This run uses the ASAP7 PDK with modified .lib files. The gates' delay, capacitance and power values were changed, so the results differ from those of the original ASAP7. The other PDK files (.lef, .gds, wire RC) are unchanged.

**config.mk**
```make
export PLATFORM = asap7
export DESIGN_NAME = nonce_hub_arbiter
export DESIGN_NICKNAME = d
export VERILOG_FILES = /design/src/rtl/hub_pkg.sv /design/src/rtl/nonce_fifo.sv /design/src/rtl/nonce_hub_arbiter.sv
export SDC_FILE = /design/constraint.sdc
export NUM_CORES = 1
export LEC_CHECK = 0
export BUFFER_PORTS_ARGS = -buffer_cell BUFx3_ASAP7_75t_R
export CORE_MARGIN = 1.2
export CORE_UTILIZATION = 45
export CORNER = TC
export DETAILED_ROUTE_END_ITERATION = 8
export PLACE_DENSITY = 0.7
export SETUP_SLACK_MARGIN = 30.0
export SYNTH_ARGS = -nofsm -noshare
export SYNTH_HDL_FRONTEND = slang
export SYNTH_SLANG_ARGS = --single-unit
export TC_NLDM_LIB_FILES = /design/modified/asap7sc7p5t_AO_RVT_TT_nldm_211120.lib /design/modified/asap7sc7p5t_INVBUF_RVT_TT_nldm_220122.lib /design/modified/asap7sc7p5t_OA_RVT_TT_nldm_211120.lib /design/modified/asap7sc7p5t_SIMPLE_RVT_TT_nldm_211120.lib /design/modified/asap7sc7p5t_SEQ_RVT_TT_nldm_220123.lib
```
**constraint.sdc**
```tcl
# times in ps, capacitances in fF
create_clock -name clk -period 495 [get_ports clk]
set_input_delay 99 -clock clk [delete_from_list [all_inputs] [get_ports clk]]
set_output_delay 99 -clock clk [all_outputs]
set_load 1 [all_outputs]
```
**src/rtl/hub_pkg.sv**
```systemverilog
// Shared types and widths for the nonce hub: FSM state encoding, word widths
// and the golden_id width helper.
package hub_pkg;

  localparam int NONCE_W = 32;
  localparam int DROP_W  = 8;

  typedef enum logic [2:0] {
    IDLE,
    LOAD,
    SEND,
    WAIT_BUSY,
    WAIT_DONE
  } hub_state_t;

  // A single source still needs a 1-bit id port.
  function automatic int id_width(input int slaves);
    return (slaves <= 1) ? 1 : $clog2(slaves);
  endfunction

endpackage

```
**src/rtl/nonce_fifo.sv**
```systemverilog
// Per-source 32-bit synchronous FIFO. Pointers carry one extra wrap bit so that
// full and empty can be told apart without a separate occupancy counter.
module nonce_fifo
  import hub_pkg::*;
#(
  parameter int DEPTH_LOG2 = 2
) (
  input  logic               clk,
  input  logic               rst_n,
  input  logic               push,
  input  logic               pop,
  input  logic [NONCE_W-1:0] din,
  output logic [NONCE_W-1:0] head,
  output logic               empty,
  output logic               full,
  output logic               empty_next
);

  localparam int DEPTH = 1 << DEPTH_LOG2;
  localparam int PTR_W = DEPTH_LOG2 + 1;

  logic [PTR_W-1:0]   wr_ptr;
  logic [PTR_W-1:0]   rd_ptr;
  logic [PTR_W-1:0]   wr_ptr_next;
  logic [PTR_W-1:0]   rd_ptr_next;
  logic [NONCE_W-1:0] mem [DEPTH];
  logic               do_push;
  logic               do_pop;

  assign empty = (wr_ptr == rd_ptr);
  assign full  = (wr_ptr[DEPTH_LOG2] != rd_ptr[DEPTH_LOG2]) &&
                 (wr_ptr[DEPTH_LOG2-1:0] == rd_ptr[DEPTH_LOG2-1:0]);

  // A pop frees the slot the same edge, so a push into a full FIFO is still taken.
  assign do_pop  = pop & ~empty;
  assign do_push = push & (~full | do_pop);

  assign wr_ptr_next = wr_ptr + PTR_W'(do_push);
  assign rd_ptr_next = rd_ptr + PTR_W'(do_pop);
  assign empty_next  = (wr_ptr_next == rd_ptr_next);

  assign head = mem[rd_ptr[DEPTH_LOG2-1:0]];

  always_ff @(posedge clk or negedge rst_n) begin
    if (!rst_n) begin
      wr_ptr <= '0;
      rd_ptr <= '0;
    end else begin
      wr_ptr <= wr_ptr_next;
      rd_ptr <= rd_ptr_next;
    end
  end

  always_ff @(posedge clk) begin
    if (do_push) begin
      mem[wr_ptr[DEPTH_LOG2-1:0]] <= din;
    end
  end

endmodule

```
**src/rtl/nonce_hub_arbiter.sv**
```systemverilog
// Collects golden nonces from several sources into per-source FIFOs and feeds
// them round-robin to the 32-bit serial word transmitter.
module nonce_hub_arbiter
  import hub_pkg::*;
#(
  parameter int  SLAVES       = 4,
  parameter int  DEPTH_LOG2   = 2,
  parameter int  BUSY_TIMEOUT = 15,
  localparam int ID_W         = id_width(SLAVES)
) (
  input  logic                      clk,
  input  logic                      rst_n,
  input  logic [SLAVES*NONCE_W-1:0] slave_nonces,
  input  logic [SLAVES-1:0]         new_nonces,
  input  logic                      serial_busy,
  output logic                      serial_send,
  output logic [NONCE_W-1:0]        golden_nonce,
  output logic [ID_W-1:0]           golden_id,
  output logic [SLAVES-1:0]         overflow,
  output logic [DROP_W-1:0]         drop_count,
  output logic                      pending
);

  localparam int CTR_W = (BUSY_TIMEOUT < 2) ? 1 : $clog2(BUSY_TIMEOUT + 1);
  localparam int CNT_W = $clog2(SLAVES + 1);
  localparam int SUM_W = DROP_W + CNT_W;

  hub_state_t         state;
  hub_state_t         state_next;
  logic [SLAVES-1:0]  fifo_empty;
  logic [SLAVES-1:0]  fifo_full;
  logic [SLAVES-1:0]  fifo_empty_next;
  logic [SLAVES-1:0]  push_vec;
  logic [SLAVES-1:0]  pop_vec;
  logic [SLAVES-1:0]  drop_vec;
  logic [NONCE_W-1:0] fifo_head [SLAVES];
  logic [ID_W-1:0]    rr_ptr;
  logic [ID_W-1:0]    rr_next;
  logic [ID_W-1:0]    grant;
  logic [ID_W-1:0]    grant_q;
  logic               grant_valid;
  logic [CTR_W-1:0]   ctr;
  logic [CNT_W-1:0]   drop_inc;
  logic [SUM_W-1:0]   drop_sum;
  logic [DROP_W-1:0]  drop_count_next;

  for (genvar g = 0; g < SLAVES; g++) begin : g_fifo
    assign pop_vec[g]  = (state == LOAD) && (grant_q == ID_W'(g));
    assign drop_vec[g] = new_nonces[g] & fifo_full[g] & ~pop_vec[g];
    assign push_vec[g] = new_nonces[g] & ~drop_vec[g];

    nonce_fifo #(
      .DEPTH_LOG2(DEPTH_LOG2)
    ) u_fifo (
      .clk        (clk),
      .rst_n      (rst_n),
      .push       (push_vec[g]),
      .pop        (pop_vec[g]),
      .din        (slave_nonces[g*NONCE_W +: NONCE_W]),
      .head       (fifo_head[g]),
      .empty      (fifo_empty[g]),
      .full       (fifo_full[g]),
      .empty_next (fifo_empty_next[g])
    );
  end

  // First non-empty FIFO at or after rr_ptr, wrapping past the last source.
  always_comb begin
    int idx;
    grant       = '0;
    grant_valid = 1'b0;
    idx         = 0;
    for (int k = 0; k < SLAVES; k++) begin
      idx = int'(rr_ptr) + k;
      if (idx >= SLAVES) begin
        idx = idx - SLAVES;
      end
      if (!grant_valid && !fifo_empty[ID_W'(idx)]) begin
        grant_valid = 1'b1;
        grant       = ID_W'(idx);
      end
    end
    rr_next = (grant == ID_W'(SLAVES - 1)) ? '0 : grant + ID_W'(1);
  end

  always_comb begin
    drop_inc = '0;
    for (int i = 0; i < SLAVES; i++) begin
      drop_inc = drop_inc + CNT_W'(drop_vec[i]);
    end
    drop_sum        = SUM_W'(drop_count) + SUM_W'(drop_inc);
    drop_count_next = (drop_sum[SUM_W-1:DROP_W] != '0) ? '1 : drop_sum[DROP_W-1:0];
  end

  always_comb begin
    state_next  = state;
    serial_send = 1'b0;
    case (state)
      IDLE: begin
        if (grant_valid && !serial_busy) begin
          state_next = LOAD;
        end
      end
      LOAD: state_next = SEND;
      SEND: begin
        serial_send = 1'b1;
        state_next  = WAIT_BUSY;
      end
      // A transmitter that never raises busy is assumed to have taken the word.
      WAIT_BUSY: begin
        if (serial_busy) begin
          state_next = WAIT_DONE;
        end else if (ctr == CTR_W'(BUSY_TIMEOUT)) begin
          state_next = IDLE;
        end
      end
      WAIT_DONE: begin
        if (!serial_busy) begin
          state_next = IDLE;
        end
      end
      default: state_next = IDLE;
    endcase
  end

  always_ff @(posedge clk or negedge rst_n) begin
    if (!rst_n) begin
      state <= IDLE;
    end else begin
      state <= state_next;
    end
  end

  always_ff @(posedge clk or negedge rst_n) begin
    if (!rst_n) begin
      rr_ptr       <= '0;
      grant_q      <= '0;
      golden_nonce <= '0;
      golden_id    <= '0;
      ctr          <= '0;
      overflow     <= '0;
      drop_count   <= '0;
      pending      <= 1'b0;
    end else begin
      pending    <= |(~fifo_empty_next);
      overflow   <= overflow | drop_vec;
      drop_count <= drop_count_next;
      if (state == IDLE && state_next == LOAD) begin
        grant_q <= grant;
        rr_ptr  <= rr_next;
      end
      if (state == LOAD) begin
        golden_nonce <= fifo_head[grant_q];
        golden_id    <= grant_q;
      end
      if (state == SEND) begin
        ctr <= '0;
      end else if (state == WAIT_BUSY && !serial_busy) begin
        ctr <= ctr + CTR_W'(1);
      end
    end
  end

endmodule
```
**asap7_excerpts/config.mk**
```make
# Excerpt of asap7/config.mk
# The design's config.mk overrides what is set with ?=.
export DONT_USE_CELLS          = *x1p*_ASAP7* *xp*_ASAP7*
export DONT_USE_CELLS          += SDF* ICG*
export MIN_ROUTING_LAYER       ?= M2
export MIN_CLK_ROUTING_LAYER   ?= M4
export MAX_ROUTING_LAYER       ?= M7
```
**asap7_excerpts/tech.lef**
```lef
# Excerpt of asap7/lef/asap7_tech_1x_201209.lef
LAYER M1
  TYPE ROUTING ;
  DIRECTION VERTICAL ;
  PITCH 0.036 ;
  WIDTH 0.018 ;
END M1
LAYER M2
  TYPE ROUTING ;
  DIRECTION HORIZONTAL ;
  WIDTH 0.018 ;
  PITCH 0.045 0.036 ;
END M2
LAYER M3
  TYPE ROUTING ;
  DIRECTION VERTICAL ;
  PITCH 0.036 ;
  WIDTH 0.018 ;
END M3
LAYER M4
  TYPE ROUTING ;
  DIRECTION HORIZONTAL ;
  PITCH 0.048 ;
  WIDTH 0.024 ;
END M4
LAYER M5
  TYPE ROUTING ;
  DIRECTION VERTICAL ;
  PITCH 0.048 ;
  WIDTH 0.024 ;
END M5
LAYER M6
  TYPE ROUTING ;
  DIRECTION HORIZONTAL ;
  PITCH 0.064 ;
  WIDTH 0.032 ;
END M6
LAYER M7
  TYPE ROUTING ;
  DIRECTION VERTICAL ;
  PITCH 0.064 ;
  WIDTH 0.032 ;
  TYPE ROUTING ;
  DIRECTION VERTICAL ;
END M7
# Excerpt of asap7/lef/asap7sc7p5t_28_R_1x_220121a.lef
SITE asap7sc7p5t
  CLASS CORE ;
  SIZE 0.054 BY 0.270 ;
END asap7sc7p5t
```
**asap7_excerpts/setRC.tcl**
```tcl
# Excerpt of asap7/setRC.tcl
# Resistance in kohm and capacitance in fF, per um of wire. Final timing uses extracted values instead.
set_layer_rc -layer M2 -resistance 4.62311E-02 -capacitance 1.84542E-01
set_layer_rc -layer M3 -resistance 3.63251E-02 -capacitance 1.53955E-01
set_layer_rc -layer M4 -resistance 2.03083E-02 -capacitance 1.89434E-01
set_layer_rc -layer M5 -resistance 1.93005E-02 -capacitance 1.71593E-01
set_layer_rc -layer M6 -resistance 1.18619E-02 -capacitance 1.76146E-01
set_layer_rc -layer M7 -resistance 1.25311E-02 -capacitance 1.47030E-01
set_wire_rc -signal -resistance 3.23151E-02 -capacitance 1.73323E-01
set_wire_rc -clock -resistance 5.13971E-02 -capacitance 1.44549E-01
```
**asap7_excerpts/modified/cells.lib**
```liberty
/* modified .lib (not the original values) */
/* Excerpt of the modified library that the flow read. It holds, for a selection of cell families,
   the type with the most total area after synthesis of the first run. Some cells of the worst setup
   path after synthesis of the first run are included. Some of that path's arcs have their delay
   table, with only the index points near the path's slews and loads. Of an arc's conditions, only
   those that set its delay on the path are kept. Further tables are examples, with their first few
   index points only. All files have the units and conditions of the first. Other cells, attributes
   and tables are omitted. */
/* /design/modified/asap7sc7p5t_AO_RVT_TT_nldm_211120.lib (modified) */
library (asap7sc7p5t_AO_RVT_TT_nldm_211120) {
  delay_model : table_lookup;
  capacitive_load_unit (1,ff);
  leakage_power_unit : "1pW";
  time_unit : "1ps";
  voltage_unit : "1V";
  nom_voltage : 0.7;
  lu_table_template (delay_template_7x7_x1) {
    variable_1 : input_net_transition;
    variable_2 : total_output_net_capacitance;
  }
  power_lut_template (power_template_7x7_x1) {
    variable_1 : input_transition_time;
    variable_2 : total_output_net_capacitance;
  }
  cell (AO21x1_ASAP7_75t_R) {
    area : 0.08748;
    leakage_power () {
      value : 138.32;
    }
    pin (Y) {
      direction : output;
      function : "(A1 * A2) + (B)";
      timing () {
        related_pin : "B";
        timing_sense : positive_unate;
        timing_type : combinational;
        when : "(!A1 * A2)";
        cell_rise (delay_template_7x7_x1) {
          index_1 ("10, 20");
          index_2 ("0.72, 1.44");
          values ( \
            "11.6359, 13.954", \
            "13.8622, 16.1873" \
          );
        }
      }
      internal_power () {
        related_pin : "B";
        when : "(!A1 * !A2)";
        rise_power (power_template_7x7_x1) {
          index_1 ("5, 10, 20");
          index_2 ("0.72, 1.44, 2.88");
          values ( \
            "0.14049, 0.146125, 0.150739", \
            "0.134708, 0.140024, 0.144807", \
            "0.129042, 0.133523, 0.139559" \
          );
        }
      }
    }
    pin (A1) {
      direction : input;
      capacitance : 0.706152;
      rise_capacitance : 0.706152;
      fall_capacitance : 0.695298;
    }
    pin (A2) {
      direction : input;
      capacitance : 0.723925;
      rise_capacitance : 0.723925;
      fall_capacitance : 0.723405;
    }
    pin (B) {
      direction : input;
      capacitance : 0.724836;
      rise_capacitance : 0.716928;
      fall_capacitance : 0.724836;
    }
  }
}
/* /design/modified/asap7sc7p5t_INVBUF_RVT_TT_nldm_220122.lib (modified) */
library (asap7sc7p5t_INVBUF_RVT_TT_nldm_211120) {
  lu_table_template (delay_template_7x7_x1) {
    variable_1 : input_net_transition;
    variable_2 : total_output_net_capacitance;
  }
  cell (BUFx2_ASAP7_75t_R) {
    area : 0.0729;
    leakage_power () {
      value : 85.9484;
    }
    pin (Y) {
      direction : output;
      function : "A";
      timing () {
        related_pin : "A";
        timing_sense : positive_unate;
        timing_type : combinational;
        cell_fall (delay_template_7x7_x1) {
          index_1 ("5, 10");
          index_2 ("1.44, 2.88, 5.76");
          values ( \
            "12.7436, 14.8472, 18.4785", \
            "13.9065, 16.025, 19.6568" \
          );
        }
      }
    }
    pin (A) {
      direction : input;
      capacitance : 0.486194;
      rise_capacitance : 0.486194;
      fall_capacitance : 0.486149;
    }
  }
  cell (INVx1_ASAP7_75t_R) {
    area : 0.04374;
    leakage_power () {
      value : 44.5082;
    }
    pin (Y) {
      direction : output;
      function : "!A";
      timing () {
        related_pin : "A";
        timing_sense : negative_unate;
        timing_type : combinational;
        cell_rise (delay_template_7x7_x1) {
          index_1 ("10, 20");
          index_2 ("0.72, 1.44");
          values ( \
            "5.91556, 7.89881", \
            "7.88338, 10.3826" \
          );
        }
      }
    }
    pin (A) {
      direction : input;
      capacitance : 0.824504;
      rise_capacitance : 0.824504;
      fall_capacitance : 0.824131;
    }
  }
}
/* /design/modified/asap7sc7p5t_OA_RVT_TT_nldm_211120.lib (modified) */
library (asap7sc7p5t_OA_RVT_TT_nldm_211120) {
  lu_table_template (delay_template_7x7_x1) {
    variable_1 : input_net_transition;
    variable_2 : total_output_net_capacitance;
  }
  cell (OA211x2_ASAP7_75t_R) {
    area : 0.11664;
    leakage_power () {
      value : 161.615;
    }
    pin (Y) {
      direction : output;
      function : "(A1 * B * C) + (A2 * B * C)";
      timing () {
        related_pin : "A1";
        timing_sense : positive_unate;
        timing_type : combinational;
        cell_rise (delay_template_7x7_x1) {
          index_1 ("5, 10, 20");
          index_2 ("1.44, 2.88, 5.76");
          values ( \
            "16.1505, 18.7208, 23.0121", \
            "17.0155, 19.589, 23.8753", \
            "18.9156, 21.4798, 25.7534" \
          );
        }
      }
    }
    pin (A1) {
      direction : input;
      capacitance : 0.575949;
      rise_capacitance : 0.570085;
      fall_capacitance : 0.575949;
    }
    pin (A2) {
      direction : input;
      capacitance : 0.609951;
      rise_capacitance : 0.609648;
      fall_capacitance : 0.609951;
    }
    pin (B) {
      direction : input;
      capacitance : 0.464698;
      rise_capacitance : 0.464698;
      fall_capacitance : 0.457308;
    }
    pin (C) {
      direction : input;
      capacitance : 0.477256;
      rise_capacitance : 0.477256;
      fall_capacitance : 0.46711;
    }
  }
}
/* /design/modified/asap7sc7p5t_SIMPLE_RVT_TT_nldm_211120.lib (modified) */
library (asap7sc7p5t_SIMPLE_RVT_TT_nldm_211120) {
  lu_table_template (delay_template_7x7_x1) {
    variable_1 : input_net_transition;
    variable_2 : total_output_net_capacitance;
  }
  power_lut_template (power_template_7x7_x1) {
    variable_1 : input_transition_time;
    variable_2 : total_output_net_capacitance;
  }
  cell (AND2x2_ASAP7_75t_R) {
    area : 0.08748;
    leakage_power () {
      value : 142.297;
    }
    pin (Y) {
      direction : output;
      function : "(A * B)";
    }
    pin (A) {
      direction : input;
      capacitance : 0.63799;
      rise_capacitance : 0.63799;
      fall_capacitance : 0.620536;
    }
    pin (B) {
      direction : input;
      capacitance : 0.694745;
      rise_capacitance : 0.694353;
      fall_capacitance : 0.694745;
    }
  }
  cell (AND4x1_ASAP7_75t_R) {
    area : 0.10206;
    pin (Y) {
      direction : output;
      function : "(A * B * C * D)";
      timing () {
        related_pin : "D";
        timing_sense : positive_unate;
        timing_type : combinational;
        cell_rise (delay_template_7x7_x1) {
          index_1 ("20, 40");
          index_2 ("0.72, 1.44");
          values ( \
            "24.6827, 27.8806", \
            "26.6853, 29.9255" \
          );
        }
      }
    }
    pin (A) {
      direction : input;
      capacitance : 0.784898;
      rise_capacitance : 0.783371;
      fall_capacitance : 0.784898;
    }
    pin (B) {
      direction : input;
      capacitance : 0.729328;
      rise_capacitance : 0.729328;
      fall_capacitance : 0.714343;
    }
    pin (C) {
      direction : input;
      capacitance : 0.725081;
      rise_capacitance : 0.725081;
      fall_capacitance : 0.707639;
    }
    pin (D) {
      direction : input;
      capacitance : 0.749468;
      rise_capacitance : 0.749468;
      fall_capacitance : 0.732339;
    }
  }
  cell (FAx1_ASAP7_75t_R) {
    area : 0.20412;
    leakage_power () {
      value : 154.898;
    }
    pin (CON) {
      direction : output;
      function : "(!A * !B) + (!A * !CI) + (!B * !CI)";
      timing () {
        related_pin : "B";
        timing_sense : negative_unate;
        timing_type : combinational;
        when : "(A * !CI)";
        cell_fall (delay_template_7x7_x1) {
          index_1 ("10, 20, 40, 80");
          index_2 ("1.44, 2.88, 5.76");
          values ( \
            "18.0816, 25.0894, 38.9294", \
            "20.8124, 27.886, 41.7701", \
            "26.0835, 33.2911, 47.2959", \
            "34.1204, 43.4288, 58.7378" \
          );
        }
      }
    }
    pin (SN) {
      direction : output;
      function : "(A * B * !CI) + (A * !B * CI) + (!A * B * CI) + (!A * !B * !CI)";
    }
    pin (A) {
      direction : input;
      capacitance : 2.11927;
      rise_capacitance : 2.11502;
      fall_capacitance : 2.11927;
    }
    pin (B) {
      direction : input;
      capacitance : 2.31618;
      rise_capacitance : 2.3152;
      fall_capacitance : 2.31618;
    }
    pin (CI) {
      direction : input;
      capacitance : 1.73357;
      rise_capacitance : 1.73107;
      fall_capacitance : 1.73357;
    }
  }
  cell (NAND2x1_ASAP7_75t_R) {
    area : 0.08748;
    leakage_power () {
      value : 103.096;
    }
    pin (Y) {
      direction : output;
      function : "(!A) + (!B)";
      timing () {
        related_pin : "A";
        timing_sense : negative_unate;
        timing_type : combinational;
        cell_rise (delay_template_7x7_x1) {
          index_1 ("5, 10, 20");
          index_2 ("0.72, 1.44, 2.88");
          values ( \
            "6.64134, 8.53843, 12.2386", \
            "7.7392, 9.69856, 13.3864", \
            "10.0804, 12.0029, 15.7364" \
          );
        }
      }
    }
    pin (A) {
      direction : input;
      capacitance : 1.23773;
      rise_capacitance : 1.23773;
      fall_capacitance : 1.19246;
    }
    pin (B) {
      direction : input;
      capacitance : 1.23791;
      rise_capacitance : 1.23605;
      fall_capacitance : 1.23791;
    }
  }
  cell (NOR2x1_ASAP7_75t_R) {
    area : 0.08748;
    leakage_power () {
      value : 66.4709;
    }
    pin (Y) {
      direction : output;
      function : "(!A * !B)";
      timing () {
        related_pin : "A";
        timing_sense : negative_unate;
        timing_type : combinational;
        cell_rise (delay_template_7x7_x1) {
          index_1 ("5, 10");
          index_2 ("0.72, 1.44");
          values ( \
            "8.64141, 11.2537", \
            "10.0414, 12.6743" \
          );
        }
      }
      internal_power () {
        related_pin : "B";
        rise_power (power_template_7x7_x1) {
          index_1 ("5, 10");
          index_2 ("0.72, 1.44, 2.88");
          values ( \
            "0.209835, 0.213947, 0.216902", \
            "0.203182, 0.20951, 0.211265" \
          );
        }
      }
    }
    pin (A) {
      direction : input;
      capacitance : 1.20163;
      rise_capacitance : 1.15649;
      fall_capacitance : 1.20163;
    }
    pin (B) {
      direction : input;
      capacitance : 1.22062;
      rise_capacitance : 1.22062;
      fall_capacitance : 1.21765;
    }
  }
  cell (OR3x1_ASAP7_75t_R) {
    area : 0.08748;
    leakage_power () {
      value : 63.2234;
    }
    pin (Y) {
      direction : output;
      function : "(A) + (B) + (C)";
      timing () {
        related_pin : "C";
        timing_sense : positive_unate;
        timing_type : combinational;
        cell_rise (delay_template_7x7_x1) {
          index_1 ("10, 20");
          index_2 ("0.72, 1.44, 2.88");
          values ( \
            "7.84681, 9.38791, 12.2705", \
            "9.38507, 10.9046, 13.7825" \
          );
        }
      }
    }
    pin (A) {
      direction : input;
      capacitance : 0.621084;
      rise_capacitance : 0.621084;
      fall_capacitance : 0.618883;
    }
    pin (B) {
      direction : input;
      capacitance : 0.580715;
      rise_capacitance : 0.56883;
      fall_capacitance : 0.580715;
    }
    pin (C) {
      direction : input;
      capacitance : 0.581015;
      rise_capacitance : 0.568022;
      fall_capacitance : 0.581015;
    }
  }
  cell (TIEHIx1_ASAP7_75t_R) {
    area : 0.04374;
    leakage_power () {
      value : 1.06097;
    }
    pin (H) {
      direction : output;
      function : "1";
    }
  }
  cell (XNOR2x2_ASAP7_75t_R) {
    area : 0.16038;
    leakage_power () {
      value : 158.48;
    }
    pin (Y) {
      direction : output;
      function : "(A * B) + (!A * !B)";
      timing () {
        related_pin : "A";
        timing_sense : positive_unate;
        timing_type : combinational;
        when : "B";
        cell_rise (delay_template_7x7_x1) {
          index_1 ("5, 10, 20");
          index_2 ("1.44, 2.88");
          values ( \
            "20.1097, 23.5035", \
            "21.17, 24.5633", \
            "23.2345, 26.6166" \
          );
        }
      }
    }
    pin (A) {
      direction : input;
      capacitance : 0.924022;
      rise_capacitance : 0.919973;
      fall_capacitance : 0.924022;
    }
    pin (B) {
      direction : input;
      capacitance : 0.893331;
      rise_capacitance : 0.893331;
      fall_capacitance : 0.793982;
    }
  }
}
/* /design/modified/asap7sc7p5t_SEQ_RVT_TT_nldm_220123.lib (modified) */
library (asap7sc7p5t_SEQ_RVT_TT_nldm_220123) {
  lu_table_template (delay_template_7x7) {
    variable_1 : input_net_transition;
    variable_2 : total_output_net_capacitance;
  }
  power_lut_template (passive_power_template_7x1) {
    variable_1 : input_transition_time;
  }
  cell (DFFASRHQNx1_ASAP7_75t_R) {
    area : 0.37908;
    pin (QN) {
      direction : output;
      function : "IQN";
      timing () {
        related_pin : "CLK";
        timing_sense : non_unate;
        timing_type : rising_edge;
        cell_rise (delay_template_7x7) {
          index_1 ("5, 10");
          index_2 ("0.72, 1.44");
          values ( \
            "32.3102, 35.5777", \
            "33.3967, 36.6632" \
          );
        }
      }
    }
    pin (CLK) {
      direction : input;
      capacitance : 0.536963;
      rise_capacitance : 0.536963;
      fall_capacitance : 0.534871;
    }
    pin (D) {
      direction : input;
      capacitance : 0.651548;
      rise_capacitance : 0.651548;
      fall_capacitance : 0.648156;
    }
    pin (RESETN) {
      direction : input;
      capacitance : 0.858156;
      rise_capacitance : 0.858156;
      fall_capacitance : 0.855296;
    }
    pin (SETN) {
      direction : input;
      capacitance : 1.25216;
      rise_capacitance : 1.2496;
      fall_capacitance : 1.25216;
    }
    ff (IQN,IQNN) {
      clear : "!SETN";
      clocked_on : "CLK";
      next_state : "!D";
      preset : "!RESETN";
    }
  }
  cell (DFFHQNx1_ASAP7_75t_R) {
    area : 0.2916;
    leakage_power () {
      value : 241.224;
    }
    pin (QN) {
      direction : output;
      function : "IQN";
    }
    pin (CLK) {
      direction : input;
      capacitance : 0.550694;
      rise_capacitance : 0.550382;
      fall_capacitance : 0.550694;
      internal_power () {
        when : "(!D * !QN)";
        fall_power (passive_power_template_7x1) {
          index_1 ("5, 10, 20");
          values ( \
            "0.757465, 0.752935, 0.745148" \
          );
        }
      }
    }
    pin (D) {
      direction : input;
      capacitance : 0.648234;
      rise_capacitance : 0.648234;
      fall_capacitance : 0.644619;
    }
    ff (IQN,IQNN) {
      clocked_on : "CLK";
      next_state : "!D";
    }
  }
}
```
Results with the modified .lib:
**Word-level counts from Yosys, hierarchy flattened**

Memory sizes are Yosys's and may differ from the RTL's.
Cells that the tools add are included.

- Bits of input ports: 135
- Output and inout bits: 48
- Bits in writable memories: 512
- Memories: 4
- Flip-flop bits (word level): 82
- Word-level logic and storage cells: 190

Memories:

| name | words | bits a word | read ports | clocked after Yosys merged registers in | wr ports | line | RTL |
|---|---|---|---|---|---|---|---|
| g_fifo[0].u_fifo.mem | 4 | 32 | 1 | 0 | 1 | nonce_fifo.sv:26 | `logic [NONCE_W-1:0] mem [DEPTH];` |
| g_fifo[1].u_fifo.mem | 4 | 32 | 1 | 0 | 1 | nonce_fifo.sv:26 |  |
| g_fifo[2].u_fifo.mem | 4 | 32 | 1 | 0 | 1 | nonce_fifo.sv:26 |  |
| g_fifo[3].u_fifo.mem | 4 | 32 | 1 | 0 | 1 | nonce_fifo.sv:26 |  |

- Reductions and logical operators: 25
- Mux-type cells: 45
- Eq/ne operators: 26
- Bitwise operators: 43
- Add/subtract/negate cells: 21
- Order comparisons: 9

Operator list:

| kind | count |
|---|---|
| binary-select mux 32 bit (select 2 bit) | 1 |
| 2-to-1 mux 32 bit | 2 |
| adder 3 x 1 -> 3 bit | 9 |
| == test 3 bit | 8 |
| 2-to-1 mux 1 bit | 21 |
| bitwise AND 1 bit | 20 |
| 2-to-1 mux 2 bit | 9 |
| < comparator 2 x 4 -> 1 bit (second input constant) | 4 |
| NOT 1 bit | 16 |
| one-hot mux 3 bit (5 select lines) | 1 |
| logical AND 1 bit | 14 |
| >= comparator 3 bit (second input constant) | 4 |
| 2-to-1 mux 3 bit | 4 |
| adder 8 x 3 -> 9 bit | 1 |
| binary-select mux 1 bit (select 2 bit) | 4 |
| == test 2 bit | 4 |
| 2-to-1 mux 4 bit | 2 |
| 2-to-1 mux 8 bit | 1 |
| subtractor 2 x 1 -> 2 bit (second input constant) | 4 |
| adder 2 x 2 -> 3 bit (second input constant) | 2 |
| == test 2 bit (second input constant) | 3 |
| == test 3 x 1 -> 1 bit (second input constant) | 2 |
| == test 3 x 2 -> 1 bit (second input constant) | 2 |
| zero test 1 bit | 6 |
| other kinds (19) | 25 |

**Longest topological paths before layout**

Gate-level depths: netlist of the first run.

- Word-level depth: 20
- Mapped depth: 16
- Depth with buffers taken out: 12

**By module**

From an unflattened synthesis of the first run, not the netlist that was laid out.

- Cells, all modules: 3339
- Area, all modules: 423.214 um^2

Modules (own cells, without submodules):

| module | times used | sequential area each (um^2) | area each (um^2) | cells an instance |
|---|---|---|---|---|
| nonce_fifo at g_fifo[0].u_fifo ... | 3 | 39.599 | 90.746 | 716 |
| nonce_fifo at g_fifo[3].u_fifo | 1 | 39.599 | 92.058 | 716 |
| nonce_hub_arbiter | 1 | 21.987 | 58.918 | 475 |

**Worst setup path after synthesis of the first run**

Ideal clock, no wire load.

- Kind: register -> register
- From: reg state[1]
- To: reg drop_count[3]
- Stages on the path, launching flop included: 17
- Arrival time: 364.7 ps
- Path buffers: 4
- Setup slack: 118.6 ps
- Data required time: 483.2 ps
- Clock period less this slack: 376.4 ps
- Setup time: 11.8 ps
- Cells stage by stage: DFFASRHQNx1 BUFx3 AND2x2 AND4x1 BUFx3 OR3x1 OR2x2 BUFx2 FAx1 FAx1 MAJx2 OR3x1 OR3x1 OR3x1 BUFx2 INVx1 AO21x1

- Longest elaborated chain between the ends: 10
- Elaborated cells on any way between the ends: 19
- Those cells by class: 4 x add/sub; 1 x eq/ne; 1 x mux; 8 x bitwise; 5 x reduce/logical

RTL lines:

| item | line | RTL |
|---|---|---|
| from (decl) | nonce_hub_arbiter.sv:28 | `hub_state_t state;` |
| from (signal assigned) | nonce_hub_arbiter.sv:130 | `state <= state_next;` |
| == test 3 x 1 -> 1 bit (*) | nonce_hub_arbiter.sv:48 | `assign pop_vec[g] = (state == LOAD) && (grant_q == ID_W'(g));` |
| logical AND 1 bit | nonce_hub_arbiter.sv:48 |  |
| NOT 1 bit | nonce_hub_arbiter.sv:49 | `assign drop_vec[g] = new_nonces[g] & fifo_full[g] & ~pop_vec[g];` |
| bitwise AND 1 bit | nonce_hub_arbiter.sv:49 |  |
| adder 1 x 1 -> 2 bit | nonce_hub_arbiter.sv:89 | `drop_inc = drop_inc + CNT_W'(drop_vec[i]);` |
| adder 2 x 1 -> 3 bit | nonce_hub_arbiter.sv:89 |  |
| adder 3 x 1 -> 3 bit (*) | nonce_hub_arbiter.sv:89 |  |
| adder 8 x 3 -> 9 bit (*) | nonce_hub_arbiter.sv:91 | `drop_sum = SUM_W'(drop_count) + SUM_W'(drop_inc);` |
| nonzero test 3 bit | nonce_hub_arbiter.sv:92 | `drop_count_next = (drop_sum[SUM_W-1:DROP_W] != '0) ? '1 : drop_sum[DROP_W-1:0];` |
| 2-to-1 mux 8 bit (*) | nonce_hub_arbiter.sv:92 |  |
| named net drop_count_next[3] | nonce_hub_arbiter.sv:45 | `logic [DROP_W-1:0] drop_count_next;` |
| to (signal assigned) | nonce_hub_arbiter.sv:147 | `drop_count <= drop_count_next;` |
| to (decl) | nonce_hub_arbiter.sv:20 | `output logic [DROP_W-1:0] drop_count,` |

Mark *: on every way through the listed nets, which the timed path passes. The rest lies on a longest branch.
A chain may end at the register's enable or synchronous reset.

**Worst setup path in the final report of the first run**

- From: reg g_fifo[2].u_fifo.wr_ptr[0]
- To: reg drop_count[5]

- Longest elaborated chain between the ends: 9

RTL lines:

| item | line | RTL |
|---|---|---|
| from (decl) | nonce_fifo.sv:22 | `logic [PTR_W-1:0] wr_ptr;` |
| from (signal assigned) | nonce_fifo.sv:49 | `wr_ptr <= wr_ptr_next;` |
| == test 2 bit (*) | nonce_fifo.sv:32 | `(wr_ptr[DEPTH_LOG2-1:0] == rd_ptr[DEPTH_LOG2-1:0]);` |
| logical AND 1 bit (*) | nonce_fifo.sv:31 | `assign full = (wr_ptr[DEPTH_LOG2] != rd_ptr[DEPTH_LOG2]) &&` |
| bitwise AND 1 bit (*) (2 in series) | nonce_hub_arbiter.sv:49 |  |
| adder 2 x 1 -> 3 bit (*) | nonce_hub_arbiter.sv:89 |  |
| adder 3 x 1 -> 3 bit (*) | nonce_hub_arbiter.sv:89 |  |
| adder 8 x 3 -> 9 bit (*) | nonce_hub_arbiter.sv:91 |  |
| nonzero test 3 bit | nonce_hub_arbiter.sv:92 |  |
| 2-to-1 mux 8 bit (*) | nonce_hub_arbiter.sv:92 |  |
| named net drop_count_next[5] | nonce_hub_arbiter.sv:45 |  |

Marks and branches as above.

**Use of the excerpt's cells after synthesis of the first run**

Instances and area:

| cell | count | area of all instances (um^2) |
|---|---|---|
| DFFHQNx1 | 512 | 149.299 |
| AO21x1 | 569 | 49.776 |
| NOR2x1 | 377 | 32.980 |
| DFFASRHQNx1 | 82 | 31.085 |
| OA211x2 | 256 | 29.860 |
| NAND2x1 | 266 | 23.270 |
| BUFx2 | 201 | 14.653 |
| INVx1 | 329 | 14.390 |
| AND2x2 | 129 | 11.285 |
| OR3x1 | 80 | 6.998 |
| XNOR2x2 | 24 | 3.849 |
| FAx1 | 3 | 0.612 |
| AND4x1 | 5 | 0.510 |
| TIEHIx1 | 1 | 0.044 |
| types not in the excerpt (28) | 329 | 36.465 |
| all cells | 3163 | 405.076 |

**Worst setup path after synthesis of the first run, arc by arc**

Ideal clock, no wire load.

- Kind: register -> register
- Clock arrival at the launching flip-flop: 0.0 ps

Arc by arc:

| cell | pins | edges | input slew (ps) | fanout | load (fF) | cell delay (ps) | output arrival (ps) |
|---|---|---|---|---|---|---|---|
| DFFASRHQNx1 | CLK to QN | rise to rise | 0.0 | 1 | 0.57 | 30.6 | 30.6 |
| BUFx3 | A to Y | rise to rise | 11.1 | 6 | 4.62 | 15.5 | 46.0 |
| AND2x2 | B to Y | rise to rise | 12.3 | 8 | 6.14 | 24.9 | 71.0 |
| AND4x1 | D to Y | rise to rise | 24.6 | 1 | 0.57 | 24.5 | 95.4 |
| BUFx3 | A to Y | rise to rise | 10.6 | 8 | 7.71 | 18.4 | 113.8 |
| OR3x1 | C to Y | rise to rise | 18.4 | 2 | 1.78 | 11.3 | 125.1 |
| OR2x2 | B to Y | rise to rise | 9.3 | 1 | 0.49 | 8.4 | 133.5 |
| BUFx2 | A to Y | rise to rise | 3.5 | 2 | 3.55 | 14.8 | 148.3 |
| FAx1 | B to CON | rise to fall | 13.5 | 2 | 3.14 | 27.3 | 175.6 |
| FAx1 | CON to SN | fall to rise | 43.9 | 1 | 2.32 | 28.5 | 204.1 |
| FAx1 | B to CON | rise to fall | 63.8 | 2 | 2.13 | 34.9 | 239.0 |
| MAJx2 | B to Y | fall to fall | 41.0 | 2 | 1.70 | 33.7 | 272.7 |
| OR3x1 | C to Y | fall to fall | 11.4 | 4 | 3.19 | 19.6 | 292.3 |
| OR3x1 | C to Y | fall to fall | 13.8 | 4 | 2.68 | 18.9 | 311.2 |
| OR3x1 | C to Y | fall to fall | 12.2 | 1 | 0.49 | 13.9 | 325.1 |
| BUFx2 | A to Y | fall to fall | 5.1 | 5 | 5.68 | 18.4 | 343.5 |
| INVx1 | A to Y | fall to rise | 16.1 | 2 | 1.43 | 9.4 | 352.9 |
| AO21x1 | B to Y | rise to rise | 11.5 | 1 | 0.65 | 11.7 | 364.7 |

- Arrival time: 364.7 ps
- Data required time: 483.2 ps
- Setup slack: 118.6 ps

Results with the modified .lib:
==> results of run 1 <==
-- cell families after synthesis --
| group | Yosys count | synth area share, % |
|---|---|---|
| flops | 594 | 44.5 |
| buf+inv | 569 | 8.20 |
| other cells | 1 | 0.0108 |
| xor+xnor | 49 | 1.95 |
| simple gates | 949 | 20.8 |
| fa+ha+maj | 4 | 0.184 |
| compound gates | 997 | 24.3 |
-- worst paths after layout --
path / start / endpoint / cells after the start
worst min register to register: overflow[0] / overflow[0] / 1
min in group clk: overflow[0] / overflow[0] / 1
worst max register to register: g_fifo[2].u_fifo.wr_ptr[0] / drop_count[5] / 12
worst max-delay path: g_fifo[2].u_fifo.wr_ptr[0] / drop_count[5] / 12
worst min-delay path: rst_n / drop_count[4] / 1
max in group asynchronous: rst_n / golden_nonce[20] / 3
-- Yosys cell counts (2+ instances only) --
cell type	instances	area share, %
NOR3x2	2	0.14
AND4x1	5	0.13
BUFx6f	2	0.072
XNOR2x2	24	0.95
OAI21x1	18	0.52
AO21x1	569	12
AO221x1	6	0.22
DFFASRHQNx1	82	7.7
XNOR2x1	2	0.086
BUFx3	30	0.65
NOR2x1	377	8.1
OA211x2	256	7.4
OR3x1	80	1.7
OR4x1	28	0.71
AND3x1	19	0.41
OR2x2	37	0.80
BUFx2	201	3.6
NAND2x1	266	5.7
XOR2x2	22	0.87
AOI211x1	2	0.086
OA31x2	3	0.16
AND2x2	129	2.8
OA21x2	118	3.0
INVx1	329	3.6
FAx1	3	0.15
DFFHQNx1	512	37
BUFx12f	3	0.19
AOI21x1	9	0.26
AO32x1	13	0.37
BUFx4f	4	0.12
-- cell type report --
type                            count  area share [%]
Timing Repair Buffer              222            4.79
Multi-Input combinational cell   1999            44.1
Tap cell                          276            1.86
Clock buffer                       58            3.22
Tie cell                           82           0.827
Inverter                          329            3.32
Sequential cell                   594            41.6
Clock inverter                      9           0.272
-- state kept, by name (all words and copies together), names as in the netlist --
name,count
overflow,4
grant_q,2
g_fifo.u_fifo.wr_ptr,12
rr_ptr,2
golden_id,2
g_fifo.u_fifo.mem,512
golden_nonce,32
state,3
ctr,4
pending,1
drop_count,8
g_fifo.u_fifo.rd_ptr,12
-- placed cells by master (no fill, tap or decap), types with 3 or more instances in the layout --
master and n:
AND2x2 129, AND3x1 19, AND4x1 5, AO21x1 569, AO221x1 6, AO32x1 13, AOI21x1 9, BUFx16f 36
BUFx2 3, BUFx3 214, BUFx6f 15, BUFx8 8, DFFASRHQNx1 82, DFFHQNx1 512, FAx1 3, INVx1 329
INVx2 3, NAND2x1 266, NOR2x1 377, OA211x2 256, OA21x2 118, OA31x2 3, OAI21x1 18, OR2x2 37
OR3x1 80, OR4x1 28, TIEHIx1 82, XNOR2x2 24, XOR2x2 22
-- power breakdown --
part           switching, mW  leakage (nW)  total (mW)  internal [mW]
registers              0.573           138        4.19           3.62
clock network          0.558          14.3        1.05          0.490
logic                   2.26           176        4.62           2.36
total                   3.39           328        9.86           6.47
-- per-layer routing --
layer	vias up	part of all wire, %	track usage [%]
M1	10500	-	-
M2	14900	40	25.1
M3	1426	46	19.6
M4	182	11	2.50
M5	0	2.8	1.86
M6	0	0	0
M7	-	0	0
-- critical path, stage by stage, from the launching register on --
cell         delay (ps)
DFFASRHQNx1          55
XOR2x2               47
NOR3x2               23
AND2x2               25
NAND2x1              13
FAx1                 58
FAx1                 36
MAJx2                34
OR3x1                20
OR3x1                20
OR3x1                24
INVx1                12
AO21x1               13
-- per-stage QoR --
| step | area (um2) | instances | power, mW | hold slack, ps |
|---|---|---|---|---|
| 2_1_floorplan | 409 | 3244 | 8.33 | 34.8 |
| 3_3_place_gp | 418 | 3500 | 8.80 | 38.3 |
| 3_5_place_dp | 418 | 3500 | 8.83 | 38.2 |
| 4_1_cts | 433 | 3567 | 9.86 | 38.2 |
| 5_1_grt | 434 | 3569 | 10.1 | 30.1 |
| 6_report | 434 | 3569 | 9.86 | 34.5 |
==> metrics.cfg, run 1 <==
[grt]
first_global_vias=23200
track_usage_pct=10.0
grt_first_pass_wirelength_um=13300
grt_max_degree=122
overflow=0

[sta]
finalClockSkew_ps=6.96
worstMarginPinSlew_ps=306
setup_viol=0
period_minus_slack_ps=399
period_share_pct=80.6
setup_tns_ps=0
final_max_slew_viol_count=0
maxSlewHeadroom_pct=4.38
final_hold_viol_count=0
rsz0062_at_grt=no
max_freq_ghz=2.51
worst_slack_ps=96.3

[route]
drt-initial-drc-count=712
wl_m2_um=3600
wl_um=8960
wl_m3_um=4170
routed-via-count=27100
wl_m4_um=955
via_per_inst=7.59
wl_per_cell_um=2.51
route.detailed.drc=0
drt_pass1_iterations=4
drt.antenna.violating_nets=0

[layout]
postLayoutCoreUtil_pct=48.8
antenna_cells=0
fin_nets=3404
regArea_um2=180
multi_input_area_um2=191
areaGrowthSynthToFinish_pct=7.08
fill_cells=4573
drive_gt1_share_pct=26.8

[clock_network]
cts_hold_buffers=0
cts-root-buf=BUFx8
cts_buffers=38
post_cts_resized=0
cts_tree=built
clock_sinks=594
path_clk_slew_ps=13
cts_buffer_depth=3
worstSkewPairLatency_ps=63
cts_setup_buffers=0
cts_htree_levels=2

[synth]
async_flop_share_pct=13.8
yosysSeqAreaShare_pct=44.5
synth-main-ff-cell=DFFHQNx1
synth_cell_types=42
yosysWarnings=1
ys_seq_elements=594
synth_cells=3163
avgSynthCellArea_um2=0.128
synth_area_um2=405

[die]
core_um2=889
die_w_um=32.4
rows=110
io_pins=183
die_area_um2=1050
die_h_um=32.4
initial_core_util_pct=45.6

[placement]
gp_congestion=0.575
dp_slack_ps=101
hpwl_um=5900
placement.io_buffers=182

[run]
cap_viol_max_count=0

[worst_hold_path]
hp-class=in2async

[critical_path]
r2r_setup_slack_ps=96
end_kind=register
critPathMaxFanout=7
critical_path_class=reg2reg
crit_arrival_ps=449
start_kind=register
cp.required_ps=545

[outcome]
status=finished clean

[pwr]
p_leak_nw=328
ir_drop_uv=7240
p_per_area_nw_per_um2=22700

Note: power is estimated with default switching activity, not from simulation.
==> run 2, diff against run 1 <==
--- a/config.mk
+++ b/config.mk
@@ -5,6 +5,7 @@
 export SDC_FILE = /design/constraint.sdc
 export NUM_CORES = 1
 export LEC_CHECK = 0
+export ABC_AREA = 1
 export BUFFER_PORTS_ARGS = -buffer_cell BUFx3_ASAP7_75t_R
 export CORE_MARGIN = 1.2
 export CORE_UTILIZATION = 45
==> constraint.sdc (replaced) <==
# times in ps, capacitances in fF
create_clock -name clk -period 409 [get_ports clk]
set_input_delay 81.8 -clock clk [delete_from_list [all_inputs] [get_ports clk]]
set_output_delay 81.8 -clock clk [all_outputs]
set_load 1 [all_outputs]
Results with the modified .lib:
==> run 2 against run 1 <==
Compared with the run above:
- clock skew increased by 2.0 ps
- die area increased by 2.0%
- sequential share of layout area decreased by 0.97 points
- cell area increased by 2.4%
- via count increased by 2.6%
- worst setup slack got worse by 48 ps
- combinational power increased by 19%
- sequential power increased by 18%
==> metrics.cfg, run 2 <==
[synth]
synth_cells=3170  ; was 3,163
synth_top_area_cell=DFFHQNx1  ; unchanged
yosysMostFrequentCell=AO21x1  ; unchanged
avgSynthCellArea_um2=0.131  ; was 0.128 um2
yosysWarnings=1  ; unchanged
yosys-top-cells-area=DFFHQNx1 (36%), AO21x1 (12%), OA21x2 (9.3%)  ; was DFFHQNx1 (37%), AO21x1 (12%), NOR2x1 (8.1%)
synth-main-ff-cell=DFFHQNx1  ; unchanged
netlist.area_leader.share_pct=36.1  ; was 36.9%
ys_seq_elements=594  ; unchanged
synth_area_um2=414  ; was 405 um2
synthTopCellsByCount=AO21x1 (558), DFFHQNx1 (512), NAND2x1 (402), OA21x2 (378), INVx1 (243)  ; was AO21x1 (569), DFFHQNx1 (512), NOR2x1 (377), INVx1 (329), NAND2x1 (266)
async_flop_share_pct=13.8  ; unchanged
yosysSeqAreaShare_pct=43.6  ; was 44.5%
synth_cell_types=41  ; was 42

[sta]
period_share_pct=88.2  ; was 80.6%
setup_viol=0  ; unchanged
setup_tns_ps=0  ; unchanged
maxSlewHeadroom_pct=14.3  ; was 4.38%
final_hold_viol_count=0  ; unchanged
max_freq_ghz=2.77  ; was 2.51 GHz
worstMarginPinSlew_ps=274  ; was 306 ps
final_max_slew_viol_count=0  ; unchanged
period_minus_slack_ps=361  ; was 399 ps
rsz0062_at_grt=no  ; unchanged
finalClockSkew_ps=8.97  ; was 6.96 ps

[critical_path]
crit_start=grant_q[1]  ; was g_fifo[2].u_fifo.wr_ptr[0]
cp.required_ps=456  ; was 545 ps
start_kind=register  ; unchanged
crit_arrival_ps=408  ; was 449 ps
path_cells=INVx1, NAND2x1, NOR2x2, OR3x1, FAx1, FAx1, INVx1, AO21x1, NAND2x1, OR2x2, OR3x1, OR3x1, INVx1, AO21x1  ; was XOR2x2, NOR3x2, AND2x2, NAND2x1, FAx1, FAx1, MAJx2, OR3x1, OR3x1, OR3x1, INVx1, AO21x1
max_stage_delay_ps=56  ; was 58 ps
slowest_stage=FAx1  ; unchanged
critPathMaxFanout=10  ; was 7
crit-reg2reg-launch=grant_q[1]  ; was g_fifo[2].u_fifo.wr_ptr[0]
critical_path_class=reg2reg  ; unchanged
end_kind=register  ; unchanged

[worst_hold_path]
hp-class=in2async  ; unchanged

[clock_network]
cts_htree_levels=2  ; unchanged
clock_sinks=594  ; unchanged
post_cts_resized=0  ; unchanged
cts_hold_buffers=0  ; unchanged
cts_tree=built  ; unchanged
cts_buffers=38  ; unchanged
cts-root-buf=BUFx8  ; unchanged
path_clk_slew_ps=12  ; was 13 ps
cts_buffer_depth=3  ; unchanged
worstSkewPairLatency_ps=65  ; was 63 ps
cts_setup_buffers=0  ; unchanged

[run]
cap_viol_max_count=0  ; unchanged

[grt]
track_usage_pct=10.2  ; was 10.0%
grt_max_degree=89  ; was 122
grt_first_pass_wirelength_um=13900  ; was 13,300 um
first_global_vias=23800  ; was 23,200
overflow=0  ; unchanged

[route]
wl_m3_um=4210  ; was 4170 um
drt_pass1_iterations=5  ; was 4
wl_um=9340  ; was 8960 um
wl_m2_um=3870  ; was 3600 um
drt.antenna.violating_nets=0  ; unchanged
wl_m4_um=945  ; was 955 um
route.detailed.drc=0  ; unchanged
routed-via-count=27800  ; was 27,100
via_per_inst=7.69  ; was 7.59
wl_per_cell_um=2.59  ; was 2.51 um
drt-initial-drc-count=539  ; was 712

[die]
die_w_um=32.7  ; was 32.4 um
initial_core_util_pct=45.7  ; was 45.6%
die_area_um2=1070  ; was 1050 um2
die_h_um=32.7  ; was 32.4 um
io_pins=183  ; unchanged
rows=111  ; was 110
core_um2=906  ; was 889 um2

[layout]
largest_reg_flops=512  ; unchanged
antenna_cells=0  ; unchanged
areaGrowthSynthToFinish_pct=7.31  ; was 7.08%
fill_cells=4630  ; was 4,573
mostFrequentLayoutCells=AO21x1 (558), DFFHQNx1 (512), NAND2x1 (402)  ; was AO21x1 (569), DFFHQNx1 (512), NOR2x1 (377)
layout_commonest_cell=AO21x1  ; unchanged
drive_gt1_share_pct=27.1  ; was 26.8%
stdcell_area_um2=444  ; was 434 um2
fin_nets=3445  ; was 3,404

[placement]
dpl-instance-area_um2=428  ; was 418 um2
gp_congestion=0.570  ; was 0.575
placement.io_buffers=182  ; unchanged
hpwl_um=6380  ; was 5900 um

[pwr]
p_leak_nw=346  ; was 328 nW
p_per_area_nw_per_um2=26500  ; was 22,700 nW/um2
ir_drop_uv=7680  ; was 7240 uV

[outcome]
status=finished clean  ; unchanged

==> run 2: per-layer routing <==
metal  global-route usage, %  part of all wire (%)
M2                      25.8                    41
M3                      19.2                    45
M4                      2.60                    10
M5                      2.32                   3.4
M6                         0                     0
M7                         0                     0
==> run 2: path summary, 6_finish.rpt <==
kind / end / slack [ps] / depth (start not counted)
max: drop_count[4] / 48 / 14
min: overflow[3] / 27 / 1
max reg2reg: drop_count[4] / 48 / 14
min reg2reg: overflow[0] / 36 / 1
max in group asynchronous: golden_nonce[21] / 296 / 2
min in group clk: g_fifo[2].u_fifo.mem[0][8] / 33 / 2
==> run 2: where the power goes <==
group          internal [mW]  total (mW)  switching (mW)
clock                  0.659        1.33           0.672
sequential              4.27        4.94           0.669
combinational           2.66        5.48            2.82
total                   7.60        11.8            4.16
==> run 2: metrics by stage <==
stage                     setup WS (ps)  power, mW  instances  utilization (%)  hold slack (ps)
after detailed placement           54.5       10.5       3545             47.2             36.0
after global placement             59.7       10.4       3545             47.2             36.7
after CTS                          50.2       11.8       3613             49.0             25.9
final                              48.5       11.8       3613             49.0             27.4
after floorplan                    69.2       9.91       3251                -             34.7
after global routing               34.5       12.1       3613             49.0             26.2
==> run 2: final cells by class <==
type                    instances  area [um2]  area share (%)
inverters                     259        11.8            2.66
tie cells                      82        3.59           0.808
clock buffers                  59        15.4            3.47
clock inverters                 9       0.671           0.151
multi-input cells            2085         201            45.3
repair buffers                247        22.7            5.12
flip-flops and latches        594         180            40.6
well taps                     278        8.11            1.83
==> run 2: kinds of logic after synthesis <==
logic type | share of synthesized area, %
DFF | 43.6
xor gates and xnor gates | 0.543
other | 0.0106
buffers and inverters | 7.73
AOI/OAI and AO/OA | 29.7
adders and majority gates | 0.148
and+or+nand+nor | 18.3
==> run 2: worst max-delay path, delay by kind of cell (launching register included) <==
family	cells	cell delay (ps)
AOI/OAI and AO/OA	2	32
adders and majority gates	2	83
buffers and inverters	3	49
DFF	1	50
and+or+nand+nor	7	127
==> run 3, diff against run 2 <==
--- a/config.mk
+++ b/config.mk
@@ -7,11 +7,14 @@
 export LEC_CHECK = 0
 export ABC_AREA = 1
 export BUFFER_PORTS_ARGS = -buffer_cell BUFx3_ASAP7_75t_R
+export CELL_PAD_IN_SITES_DETAIL_PLACEMENT = 1
+export CELL_PAD_IN_SITES_GLOBAL_PLACEMENT = 1
 export CORE_MARGIN = 1.2
 export CORE_UTILIZATION = 45
 export CORNER = TC
 export DETAILED_ROUTE_END_ITERATION = 8
-export PLACE_DENSITY = 0.7
+export PLACE_DENSITY = 0.82
+export RECOVER_POWER = 50
 export SETUP_SLACK_MARGIN = 30.0
 export SYNTH_ARGS = -nofsm -noshare
 export SYNTH_HDL_FRONTEND = slang
Results with the modified .lib:
==> run 3 against run 2 <==
Compared with the run above:
- clock power about the same
- critical path depth shrank 5
- final cell count about the same
- routed wire length rose by 7.8%
- largest cell class unchanged
- combinational power about the same
- worst hold slack gained 4.2 ps
- power up 0.28%
- the run now ends with capacitance limit, slew limit unresolved
- count of clock-buffer cells in the layout decreased by 2
==> metrics.cfg, run 3 (same netlist as run 2, synthesis figures left out) <==
[outcome]
status=finished, violations left  ; was finished clean
violations=capacitance limit, slew limit

[die]
die_area_um2=1070  ; unchanged
io_pins=183  ; unchanged
core_um2=906  ; unchanged
initial_core_util_pct=45.7  ; unchanged
die_h_um=32.7  ; unchanged
rows=111  ; unchanged
die_w_um=32.7  ; unchanged

[sta]
final_max_slew_viol_count=36  ; was 0
final_hold_viol_count=0  ; unchanged
setup_viol=0  ; unchanged
period_minus_slack_ps=380  ; was 361 ps
rsz0062_at_grt=no  ; unchanged
max_freq_ghz=2.63  ; was 2.77 GHz
worstMarginPinSlew_ps=334  ; was 274 ps
maxSlewHeadroom_pct=-4.30  ; was 14.3%
setup_tns_ps=0  ; unchanged
finalClockSkew_ps=8.26  ; was 8.97 ps
period_share_pct=92.9  ; was 88.2%

[route]
drt-initial-drc-count=511  ; was 539
route.detailed.drc=0  ; unchanged
routed-via-count=28400  ; was 27,800
wl_um=10100  ; was 9340 um
drt_pass1_iterations=4  ; was 5
wl_per_cell_um=2.79  ; was 2.59 um
via_per_inst=7.86  ; was 7.69
drt.antenna.violating_nets=0  ; unchanged

[clock_network]
cts-root-buf=BUFx8  ; unchanged
cts_hold_buffers=0  ; unchanged
worstSkewPairLatency_ps=64  ; was 65 ps
cts_setup_buffers=0  ; unchanged
cts_tree=built  ; unchanged
cts_buffers=38  ; unchanged
cts_buffer_depth=3  ; unchanged
post_cts_resized=0  ; unchanged
path_clk_slew_ps=12  ; about the same
clock_sinks=594  ; unchanged
cts_htree_levels=2  ; unchanged

[pwr]
ir_drop_uv=6700  ; was 7680 uV
intPower_mw=7.57  ; was 7.60 mW
power_frac_comb_pct=46.5  ; was 46.6%
p_per_area_nw_per_um2=26600  ; was 26,500 nW/um2
seq_power_share_pct=42.0  ; about the same
sw_frac_of_total_pct=35.8  ; was 35.4%
p_total_mw=11.8  ; about the same
power_frac_clock_pct=11.4  ; was 11.3%
switchingPower_mw=4.22  ; was 4.16 mW
p_leak_nw=344  ; was 346 nW

[critical_path]
max_stage_delay_ps=54  ; was 56 ps
critPathBufInv=5  ; was 3
critPathMaxFanout=40  ; was 10
cp.required_ps=460  ; was 456 ps
path_cells=BUFx2, OR4x1, INVx1, OAI21x1, INVx1, AND3x1, INVx2, BUFx2, OA21x2  ; was INVx1, NAND2x1, NOR2x2, OR3x1, FAx1, FAx1, INVx1, AO21x1, NAND2x1, OR2x2, OR3x1, OR3x1, INVx1, AO21x1
critical_path_class=reg2reg  ; unchanged
crit_family=buffers and inverters  ; was simple AND/OR/NAND/NOR gates
end_kind=register  ; unchanged
slowest_stage=BUFx2  ; was FAx1
start_kind=register  ; unchanged
crit_arrival_ps=431  ; was 408 ps

[layout]
mostFrequentLayoutCells=AO21x1 (558), DFFHQNx1 (512), NAND2x1 (403)  ; was AO21x1 (558), DFFHQNx1 (512), NAND2x1 (402)
drive_gt1_share_pct=26.8  ; was 27.1%
antenna_cells=0  ; unchanged
layout_commonest_cell=AO21x1  ; unchanged
fin_nets=3447  ; was 3,445
stdcell_area_um2=443  ; was 444 um2
largest_reg_flops=512  ; unchanged
areaGrowthSynthToFinish_pct=7.03  ; was 7.31%

[worst_hold_path]
hp-class=in2reg  ; was in2async

[placement]
hpwl_um=6980  ; was 6380 um
placement.io_buffers=182  ; unchanged
gp_congestion=0.564  ; was 0.570
dpl-instance-area_um2=428  ; about the same

[grt]
track_usage_pct=11.0  ; was 10.2%
overflow=0  ; unchanged
first_global_vias=25800  ; was 23,800
grt_first_pass_wirelength_um=15000  ; was 13,900 um
grt_max_degree=89  ; unchanged

[run]
cap_viol_max_count=1  ; was 0

## run 3: stage by stage
step	utilization, %	instances	worst slack (ps)	hold WS (ps)
6_report	48.9	3615	29.0	31.5
5_1_grt	48.9	3615	19.2	25.9
4_1_cts	49.0	3615	50.1	27.3
3_5_place_dp	47.2	3547	57.8	36.5
3_3_place_gp	47.2	3547	60.0	37.7
2_1_floorplan	-	3251	69.2	34.7
## run 3: area by class of cell
| type | instances | area [um2] |
|---|---|---|
| tie | 82 | 3.59 |
| clock inverter | 11 | 0.919 |
| tap | 278 | 8.11 |
| fill | 5947 | 463 |
| inverter | 259 | 11.7 |
| sequential | 594 | 180 |
| multi-input combinational | 2085 | 201 |
| clock buffer | 57 | 15.3 |
| timing repair buffer | 249 | 21.8 |
## run 3: worst paths after layout
| kind | start | endpoint | slack [ps] | cells past startpoint |
|---|---|---|---|---|
| worst min-delay path | serial_busy | state[2] | 32 | 2 |
| worst min register to register | overflow[1] | overflow[1] | 37 | 1 |
| worst max-delay path | grant_q[0] | g_fifo[3].u_fifo.mem[0][16] | 29 | 9 |
| min in group asynchronous | rst_n | overflow[3] | 64 | 1 |
| worst max register to register | grant_q[0] | g_fifo[3].u_fifo.mem[0][16] | 29 | 9 |
| max in group asynchronous | rst_n | ctr[0] | 271 | 2 |
## run 3: worst register-to-register path, stage delays in order (launching register included)
cell and delay, ps:
DFFASRHQNx1 44, BUFx2 54, OR4x1 40, INVx1 31
OAI21x1 40, INVx1 19, AND3x1 17, INVx2 6
BUFx2 52, OA21x2 66
## run 3: metal layers
layer	GRT usage, %	routed length [um]	part of all wire (%)	vias up
M1	-	-	-	10700
M3	22.0	4730	47	1424
M7	0	0	0	-
M6	0	0	0	0
M2	26.6	4000	40	16100
M5	2.38	325	3.2	0
M4	2.78	1010	10	187
## run 3: power groups by stage
stage | clock [mW] | combinational (mW) | sequential, mW
after floorplan | 0 | 5.00 | 4.91
after global placement | 0 | 5.45 | 5.00
after detailed placement | 0 | 5.51 | 5.01
after CTS | 1.36 | 5.53 | 4.96
after global routing | 1.40 | 5.72 | 5.00
final | 1.35 | 5.49 | 4.95
